`src/rtl/zl_ts_pkg.sv`:
```
// Shared constants, state encoding and width helper for the TS sync aligner.
// Pure declarations: no logic, no latency, no flow control.
package zl_ts_pkg;

  localparam logic [7:0] TS_SYNC_BYTE    = 8'h47;
  localparam int         TS_PKT_LEN      = 188;
  localparam int         TS_LOCK_COUNT   = 3;
  localparam int         TS_UNLOCK_COUNT = 3;
  localparam int         POS_W           = $clog2(TS_PKT_LEN);

  typedef enum logic [1:0] {
    HUNT   = 2'd0,
    VERIFY = 2'd1,
    LOCK   = 2'd2
  } ts_state_e;

  // Bits needed to hold a counter that saturates at n (n >= 1).
  function automatic int cnt_w(input int n);
    return $clog2(n + 1);
  endfunction

endpackage

```
`src/rtl/zl_pipe_stage.sv`:
```
// 1-entry registered req/ack stage (data + sop): 1-cycle load-to-req latency.
// Holds its contents until out_ack; can_load allows load and drain in the same cycle.
module zl_pipe_stage #(
  parameter int W = 8
) (
  input  logic         clk,
  input  logic         rst,
  input  logic         load,
  input  logic [W-1:0] load_data,
  input  logic         load_sop,
  output logic         can_load,
  output logic         out_req,
  input  logic         out_ack,
  output logic [W-1:0] out_data,
  output logic         out_sop
);

  assign can_load = !out_req || out_ack;

  always_ff @(posedge clk or posedge rst) begin
    if (rst) begin
      out_req  <= 1'b0;
      out_data <= '0;
      out_sop  <= 1'b0;
    end else if (load) begin
      out_req  <= 1'b1;
      out_data <= load_data;
      out_sop  <= load_sop;
    end else if (out_ack) begin
      out_req  <= 1'b0;
    end
  end

endmodule

```
`src/rtl/zl_ts_sync_aligner.sv`:
```
// Hunts MPEG-TS sync, locks after repeated syncs, forwards whole packets with sop.
// 1-cycle latency to out_req; in_ack stalls only while locked and the output is blocked.
module zl_ts_sync_aligner
  import zl_ts_pkg::*;
#(
  parameter logic [7:0] SYNC_BYTE    = TS_SYNC_BYTE,
  parameter int         PKT_LEN      = TS_PKT_LEN,
  parameter int         LOCK_COUNT   = TS_LOCK_COUNT,
  parameter int         UNLOCK_COUNT = TS_UNLOCK_COUNT
) (
  input  logic       clk,
  input  logic       rst,
  input  logic       in_req,
  output logic       in_ack,
  input  logic [7:0] in_data,
  output logic       out_req,
  input  logic       out_ack,
  output logic [7:0] out_data,
  output logic       out_sop,
  output logic       locked,
  output logic       sync_miss
);

  localparam int PW = $clog2(PKT_LEN);
  localparam int GW = cnt_w(LOCK_COUNT);
  localparam int MW = cnt_w(UNLOCK_COUNT);
  localparam logic [PW-1:0] POS_LAST  = PW'(PKT_LEN - 1);
  localparam logic [GW-1:0] GOOD_LOCK = GW'(LOCK_COUNT);
  localparam logic [MW-1:0] MISS_DROP = MW'(UNLOCK_COUNT);

  ts_state_e     state_q, state_d;
  logic [PW-1:0] pos_q, pos_d;
  logic [GW-1:0] good_q, good_d;
  logic [MW-1:0] miss_q, miss_d;
  logic          load, load_sop, can_load, consume, is_sync, at_pos0, sync_miss_d;

  assign in_ack  = (state_q == LOCK) ? (in_req && can_load) : in_req;
  assign consume = in_req && in_ack;
  assign is_sync = (in_data == SYNC_BYTE);
  assign at_pos0 = (pos_q == '0);

  always_comb begin
    state_d     = state_q;
    pos_d       = pos_q;
    good_d      = good_q;
    miss_d      = miss_q;
    load        = 1'b0;
    load_sop    = 1'b0;
    sync_miss_d = 1'b0;
    if (consume) begin
      pos_d = (pos_q == POS_LAST) ? '0 : pos_q + PW'(1);
      unique case (state_q)
        HUNT: begin
          if (is_sync) begin
            good_d = GW'(1);
            pos_d  = PW'(1);
            if (GOOD_LOCK == GW'(1)) begin
              state_d  = LOCK;
              miss_d   = '0;
              load     = 1'b1;
              load_sop = 1'b1;
            end else begin
              state_d = VERIFY;
            end
          end else begin
            pos_d = '0;
          end
        end
        VERIFY: begin
          if (at_pos0) begin
            if (is_sync) begin
              good_d = good_q + GW'(1);
              if (good_d == GOOD_LOCK) begin
                state_d  = LOCK;
                miss_d   = '0;
                load     = 1'b1;
                load_sop = 1'b1;
              end
            end else begin
              // The failing byte is discarded, not rescanned as a new candidate.
              state_d = HUNT;
              pos_d   = '0;
            end
          end
        end
        LOCK: begin
          if (at_pos0 && !is_sync) begin
            miss_d      = miss_q + MW'(1);
            sync_miss_d = 1'b1;
            if (miss_d == MISS_DROP) begin
              state_d = HUNT;
              pos_d   = '0;
            end else begin
              load     = 1'b1;
              load_sop = 1'b1;
            end
          end else begin
            if (at_pos0) miss_d = '0;
            load     = 1'b1;
            load_sop = at_pos0;
          end
        end
        default: state_d = HUNT;
      endcase
    end
  end

  always_ff @(posedge clk or posedge rst) begin
    if (rst) begin
      state_q   <= HUNT;
      pos_q     <= '0;
      good_q    <= '0;
      miss_q    <= '0;
      locked    <= 1'b0;
      sync_miss <= 1'b0;
    end else begin
      state_q   <= state_d;
      pos_q     <= pos_d;
      good_q    <= good_d;
      miss_q    <= miss_d;
      locked    <= (state_d == LOCK);
      sync_miss <= sync_miss_d;
    end
  end

  zl_pipe_stage #(.W(8)) u_out_stage (
    .clk       (clk),
    .rst       (rst),
    .load      (load),
    .load_data (in_data),
    .load_sop  (load_sop),
    .can_load  (can_load),
    .out_req   (out_req),
    .out_ack   (out_ack),
    .out_data  (out_data),
    .out_sop   (out_sop)
  );

endmodule

```
`config.mk`:
```
export PLATFORM = asap7
export DESIGN_NAME = zl_ts_sync_aligner
export DESIGN_NICKNAME = d
export VERILOG_FILES = /design/src/rtl/zl_ts_pkg.sv /design/src/rtl/zl_pipe_stage.sv /design/src/rtl/zl_ts_sync_aligner.sv
export SDC_FILE = /design/constraint.sdc
export NUM_CORES = 1
export LEC_CHECK = 0
export ABC_AREA = 1
export BUFFER_PORTS_ARGS = -buffer_cell BUFx2_ASAP7_75t_R
export CORE_ASPECT_RATIO = 1.25
export CORE_UTILIZATION = 48
export CORNER = BC
export CTS_BUF_LIST = BUFx4_ASAP7_75t_R
export CTS_CLUSTER_DIAMETER = 8
export CTS_CLUSTER_SIZE = 12
export DETAILED_ROUTE_END_ITERATION = 12
export GPL_ROUTABILITY_DRIVEN = 0
export PLACE_DENSITY = 0.69
export REMOVE_ABC_BUFFERS = 1
export SLEW_MARGIN = 20
export SYNTH_ARGS = -nofsm -noshare
export SYNTH_HDL_FRONTEND = slang
export SYNTH_SLANG_ARGS = --single-unit
```
`constraint.sdc`:
```
# times in ps, capacitances in fF
create_clock -name clk -period 356 [get_ports clk]
set_input_delay 89 -clock clk [delete_from_list [all_inputs] [get_ports clk]]
set_output_delay 89 -clock clk [all_outputs]
set_load 1 [all_outputs]
```
; ---- Yosys cells after proc, flatten, opt, wreduce, memory -nomap -nowiden
; Index checks and enable logic that the tools add are counted.
[classes]
n_shift = 0
n_reduce_logical = 13
order_cmp = 0
n_bitwise = 0
n_mul = 0
n_mux = 41
eq_ne = 12
addsub = 3
div = 0
[ops]
columns = operator, count
row1 = $mux 8, 5
row2 = $mux 2, 15
row3 = $pmux 8 s3, 1
row4 = $mux 1, 15
row5 = $add 8x1->8 const B, 1
row6 = $eq 2x2->1 const B, 4
row7 = $eq 8x7->1 const B, 1
row8 = $eq 8x8->1 const B, 1
row9 = $logic_not 8->1, 1
row10 = $ne 2x2->1 const B, 4
row11 = $pmux 2 s2, 2
row12 = $pmux 2 s3, 1
row13 = $reduce_and 6->1, 1
row14 = $reduce_bool 2->1, 3
row15 = $reduce_and 5->1, 1
row16 = $add 2x1->2 const B, 2
row17 = $pmux 1 s2, 2
row18 = $logic_and 1x1->1, 3
row19 = $ne 3x2->1 const B, 1
row20 = $eq 2x1->1 const B, 1
row21 = $logic_not 1->1, 2
row22 = $logic_not 2->1, 1
row23 = $logic_or 1x1->1, 1
[word_totals]
ram_bits = 0
ff_bits = 26
memories = 0
latchBits = 0
out_inout_bits = 13
elab_cells = 78
rom_bits = 0

; ---- Logic depth before layout (Yosys ltp)
; Gate-level depths: netlist (run 1).
[depth]
word_depth = 8
ltp_mapped = 10
depth_no_buf = 9

; ---- By module
; From an unflattened synthesis (run 1), not the netlist that was laid out.
[unflattened]
hier_cells = 195
area_unflattened_um2 = 26.011
[by_module_without_submodules]
columns = mod, area_each_um2, n_inst, seq_area_each_um2, cells_each
row1 = zl_ts_sync_aligner, 19.027, 1, 6.065, 150
row2 = zl_pipe_stage, 6.984, 1, 3.791, 45

; ---- Least setup slack after synthesis (run 1)
; OpenSTA, ideal clock, no wires.
[synth_timing]
path_type = input to output
from = in out_ack
to = out in_ack
arrival_time_ps = 149.4
path_slack_ps = 117.6
n_path_buf = 2
cell_stages = 4
cell_sequence = NOR2x1 -> AOI21x1 -> BUFx4f -> BUFx3
[synth_between]
elab_chain_len = 3
[synth_lines]
columns = element, line
row1 = from (decl), zl_ts_sync_aligner.sv:17  ; input logic out_ack,
row2 = $logic_or 1x1->1, zl_pipe_stage.sv:18  ; assign can_load = !out_req || out_ack;
row3 = $logic_and 1x1->1, zl_ts_sync_aligner.sv:37  ; assign in_ack = (state_q == LOCK) ? (in_req && can_load) : in_req;
row4 = $mux 1, zl_ts_sync_aligner.sv:37
row5 = to (decl), zl_ts_sync_aligner.sv:14  ; output logic in_ack,
; No other way between the ends.

; ---- Worst setup path after layout (run 1)
[layout_timing]
from = reg state_q[0]
to = out in_ack
[layout_between]
elab_chain_len = 2
[layout_lines]
columns = element, line
row1 = from (decl), zl_ts_sync_aligner.sv:31  ; ts_state_e state_q, state_d;
row2 = from (signal assigned), zl_ts_sync_aligner.sv:117  ; state_q <= state_d;
row3 = $eq 2x2->1, zl_ts_sync_aligner.sv:37
row4 = $mux 1, zl_ts_sync_aligner.sv:37
; No other way between the ends.

==> results of run 1 <==
routing by layer:
metal	GRT usage	wire, um	up-vias
M6	0	0	0
M7	0	0	-
M1	-	-	716
M5	0.02706	18	0
M2	0.1268	158	963
M4	0.01723	20	19
M3	0.1403	231	54
worst max-delay path: stages, from the launching register on:
cell and delay [ps]:
DFFASRHQNx1 54, INVx2 18, NOR2x1 18, AOI21x1 28, BUFx2 21
report_power, final:
part / switching (mW) / internal [mW] / total, mW
Combinational: 0.106 / 0.0572 / 0.164
Clock: 0.0352 / 0.0220 / 0.0572
Sequential: 0.0221 / 0.112 / 0.135
Total: 0.164 / 0.192 / 0.355
final cells by class:
class / instances / area, um^2
Fill cell: 330 / 22.51
Multi-Input combinational cell: 144 / 14.65
Sequential cell: 26 / 9.856
Timing Repair Buffer: 25 / 1.837
Tap cell: 60 / 1.750
Inverter: 37 / 1.677
Tie cell: 26 / 1.137
Clock buffer: 3 / 0.3062
Clock inverter: 1 / 0.07290
state kept, by name, indices dropped and copies added, names as in the netlist:
signal                cells
pos_q                     8
miss_q                    2
u_out_stage.out_data      8
sync_miss                 1
state_q                   2
u_out_stage.out_req       1
u_out_stage.out_sop       1
locked                    1
good_q                    2
through the flow:
step	util	cell area, um^2	hold WS (ps)	power, mW	worst slack (ps)
after global routing	0.5816	31.29	41.56	0.3704	78.61
after global placement	0.5745	30.91	38.36	0.3015	105.8
after floorplan	-	27.32	36.88	0.2721	95.88
after CTS	0.5816	31.29	39.48	0.3580	83.13
final	0.5816	31.29	38.84	0.3552	84.07
after detailed placement	0.5745	30.91	39.27	0.3023	104.0
logic make-up (layout without fill, tap and decap cells):
kind of cell              after synthesis  count (layout)  synth area share
AOI/OAI and AO/OA                      38              38            0.1628
buffers and inverters                  42              66           0.08627
DFF                                    26              26            0.3668
xor gates and xnor gates                3               3           0.01791
other                                   1              26          0.001628
and+or+nand+nor                       103             103            0.3646
synth_stat cells, drive strengths merged:
master,number
DFFASRHQN,26
NAND3,4
XNOR2,2
OR4,1
AO21,4
AOI211,1
TIEHI,1
BUF,5
NAND2,57
OR2,2
XOR2,1
AND2,4
OAI21,16
NOR2,31
AND3,3
AOI21,17
INV,37
NOR3,1
final timing paths:
check                                                  end  slack [ps]
max                                                 in_ack          84
max reg2reg                           pos_q[7]$_DFFE_PP0P_         127
min reg2reg                u_out_stage.out_sop$_DFFE_PP0P_          39
min                        u_out_stage.out_sop$_DFFE_PP0P_          39
min in group asynchronous                 locked$_DFF_PP0_          84
max in group asynchronous             pos_q[0]$_DFFE_PP0P_         244
==> impl_metrics.tcl, run 1 <==
set metrics [dict create \
    outcome "finished clean" \
    endpoint_kind "output port" \
    routed_wl_um 427 \
    finalSetupViolations 0 \
    final_common_cell "NAND2x1" \
    setup_tns_ps 0 \
    die_area_um2 90.09 \
    antenna_left 0 \
    yosysWarningCount 1 \
    mostFrequentLayoutCells "53 x NAND2x1, 34 x INVx1, 28 x NOR2x1" \
    r2r_cells 9 \
    finalCritPeriodShare 0.7638 \
    crit_required_ps 267 \
    grt_pass1_wl_um 751 \
    worst-setup-path-type "reg2out" \
    fin_nets 275 \
    rows 30 \
    final_layout_size_suffix_gt1_frac 0.1832 \
    finClkSkew_ps 2.131 \
    start_util 0.4995 \
    min_path_type "reg2reg" \
    clkSinkCount 26 \
    clock_latency_ps 41 \
    hold_violations 0 \
    path_clk_slew_ps 21 \
    cts_buffer_depth 2 \
    syn_inst 213 \
    worst_setup_path_start_kind "register" \
    syn_area_per_cell_um2 0.1262 \
    final-max-slew-violation-count 0 \
    rsz0062_at_grt "no" \
    cts.htree.levels 1 \
    pwr_density_cell_nw_per_um2 11350 \
    grt-ovfl-total 0 \
    ios 25 \
    ys_seq_elements 26 \
    min_path_cells 1 \
    die_x_um 8.692 \
    syn2layout_area_growth_pct 16.44 \
    dp_hpwl_um 352.7 \
    grt_use_total 0.06416 \
    post-place-cells 318 \
    antenna_cells 0 \
    drcViolationCount 0 \
    root_buffer "BUFx4" \
    postCtsSetupBuffers 0 \
    grt_pass1_vias 1742 \
    vias_per_cell 5.441 \
    port_buffers 24 \
    grt_max_degree 27 \
    cts_hold_buf 0 \
    syn_area_um2 26.87 \
    ys_seq_area_frac 0.3668 \
    synth_cell_types 24 \
    core_area_um2 53.80 \
    fmax_ghz 3.677 \
    yosysTopAreaCell "DFFASRHQNx1" \
    via_count 1752 \
    timing.critical_path.from "state_q[0]$_DFF_PP0_" \
    relSlewSlack 0.4966 \
    cts_resized 0 \
    p_leak_nw 14.96 \
    drtPass1Iterations 3 \
    hold_start "u_out_stage.out_sop$_DFFE_PP0P_" \
    avgRoutedWirePerCell_um 1.326 \
    regToRegStartpoint "state_q[0]$_DFF_PP0_" \
    die_y_um 10.37 \
    min_period_ps 271.9 \
    tightest_slew_ps 161.1 \
    synth_top_area_frac 0.3668 \
    cts_made_buffers 3 \
    max_cap_viol_count 0 \
    first_iter_violations 3 \
    layoutNonFillerInstCount 322 \
    crit_fanout 6 \
    worstPathArrival_ps 183 \
    ir_drop_mv 2.316 \
    synthTopCellsByArea "DFFASRHQNx1 37%, NAND2x1 17%, NOR2x1 9.1%, AOI21x1 7.4%, OAI21x1 6.9%" \
    cts_tree "built" \
]
(Power assumes the default switching activity.)
==> inputs of run 2 (changes only) <==
PLACE_DENSITY = 0.72   (was 0.69)
clock period = 230 ps   (was 356 ps; I/O delays follow)
==> impl_metrics.tcl, run 2 (synthesis results as in run 1) <==
set metrics [dict create \
    start_util 0.4995 \
    min_path_type "in2reg" \
    port_buffers 24 \
    path_clk_slew_ps 23 \
    worst_setup_path_start_kind "register" \
    core_area_um2 53.80 \
    endpoint_kind "output port" \
    path_cells "INVx2, NOR2x1, AOI21x1, BUFx2" \
    grt_max_degree 16 \
    grt_pass1_wl_um 760 \
    relSlewSlack 0.7650 \
    routed_wl_um 446 \
    drtPass1Iterations 2 \
    tightest_slew_ps 75.20 \
    whs_ps 19.60 \
    die_area_um2 90.09 \
    avgRoutedWirePerCell_um 1.352 \
    nFillCells 323 \
    setup_tns_ps 0 \
    grt_pass1_vias 1771 \
    crit_fanout 4 \
    total_power_mw 0.5614 \
    root_buffer "BUFx4" \
    via_count 1782 \
    drcViolationCount 0 \
    reg.largest.list "pos_q x8, u_out_stage.out_data x8" \
    max_cap_viol_count 0 \
    p_leak_nw 15.77 \
    die_y_um 10.37 \
    rows 30 \
    dp_hpwl_um 372.8 \
    die_x_um 8.692 \
    rsz0062_at_grt "no" \
    cts_tree "built" \
    final_common_cell "NAND2x1" \
    cts.htree.levels 1 \
    min_period_ps 217.2 \
    ir_drop_mv 4.203 \
    cp_slowest_cell "DFFASRHQNx1" \
    cts_buffer_depth 2 \
    finClkSkew_ps 3.598 \
    final-max-slew-violation-count 0 \
    critPathTopFamily "flip-flops" \
    cts_hold_buf 0 \
    first_iter_violations 59 \
    finalCritPeriodShare 0.9445 \
    hold_violations 0 \
    slowest_delay_ps 55 \
    fin_util 0.5946 \
    pwr_density_cell_nw_per_um2 17550 \
    worst-setup-path-type "reg2out" \
    clock_latency_ps 42 \
    vias_per_cell 5.400 \
    crit_required_ps 173 \
    ios 25 \
    cts_made_buffers 3 \
    outcome "finished clean" \
    final_layout_size_suffix_gt1_frac 0.2074 \
    worstPathArrival_ps 160 \
    syn2layout_area_growth_pct 19.04 \
    fin_nets 283 \
    antenna_left 0 \
    grt-ovfl-total 0 \
    mostFrequentLayoutCells "53 x NAND2x1, 34 x INVx1, 28 x NOR2x1" \
    clkSinkCount 26 \
    antenna_cells 0 \
    fmax_ghz 4.603 \
    worst-path-buf-inv 2 \
    finalSetupViolations 0 \
    grt_use_total 0.06505 \
]
-- run 2: cell count changes in the layout (fill, tap and decap cells not counted), sizes merged --
cell and delta:
BUF +8
-- run 2: worst reg2reg max path, delay by kind of cell, from the launching register on --
family          cells  stage delay [ps]
simple gates        7              113
flops               1               60
buf+inv             1               24
compound gates      1               10
-- run 2: worst paths after layout --
check                                                start                             endpoint  depth (start not counted)  slack [ps]
min in group asynchronous                              rst                     locked$_DFF_PP0_                          2          27
min                                                out_ack      u_out_stage.out_req$_DFFE_PP0P_                          2          20
min reg2reg                u_out_stage.out_sop$_DFFE_PP0P_      u_out_stage.out_sop$_DFFE_PP0P_                          1          39
max reg2reg                           pos_q[4]$_DFFE_PP0P_  u_out_stage.out_data[7]$_DFFE_PP0P_                          9          21
max                                   state_q[0]$_DFF_PP0_                               in_ack                          4          13
max in group asynchronous                              rst                 pos_q[0]$_DFFE_PP0P_                          3         146
-- run 2: what timing repair did --
action / in CTS / in global routing
endpoints found under the setup margin: 1 / 0
gates resized for setup: 0 / 0
setup buffers: 1 / 0
-- run 2: stage by stage --
stage / area (um^2) / instances / worst slack, ps
finish: 31.99 / 330 / 12.76
global route: 31.99 / 330 / 6.867
CTS: 31.99 / 330 / 11.30
detailed placement: 31.52 / 325 / 20.55
global placement: 31.52 / 325 / 19.45
floorplan: 27.32 / 233 / -19.07
-- run 2: layout make-up --
cell class              count  area [um^2]  area share
well taps                  60        1.750     0.05469
clock inverters             1      0.07290    0.002279
multi-input cells         144        14.65      0.4581
clock buffers               3       0.3062    0.009572
repair buffers             33        2.537     0.07931
flip-flops and latches     26        9.856      0.3081
inverters                  37        1.677     0.05242
tie cells                  26        1.137     0.03555
-- run 2: power by group --
part	leakage [nW]	switching (mW)	total (mW)	internal [mW]
Combinational	12.7	0.176	0.272	0.0959
Clock	0.277	0.0545	0.0885	0.0340
Sequential	2.81	0.0268	0.201	0.174
-- run 2: routing by layer --
metal	wire length (um)	global-route usage
M2	154	0.1323
M5	19	0.02706
M6	0	0
M4	28	0.01541
M7	0	0
M3	243	0.1410
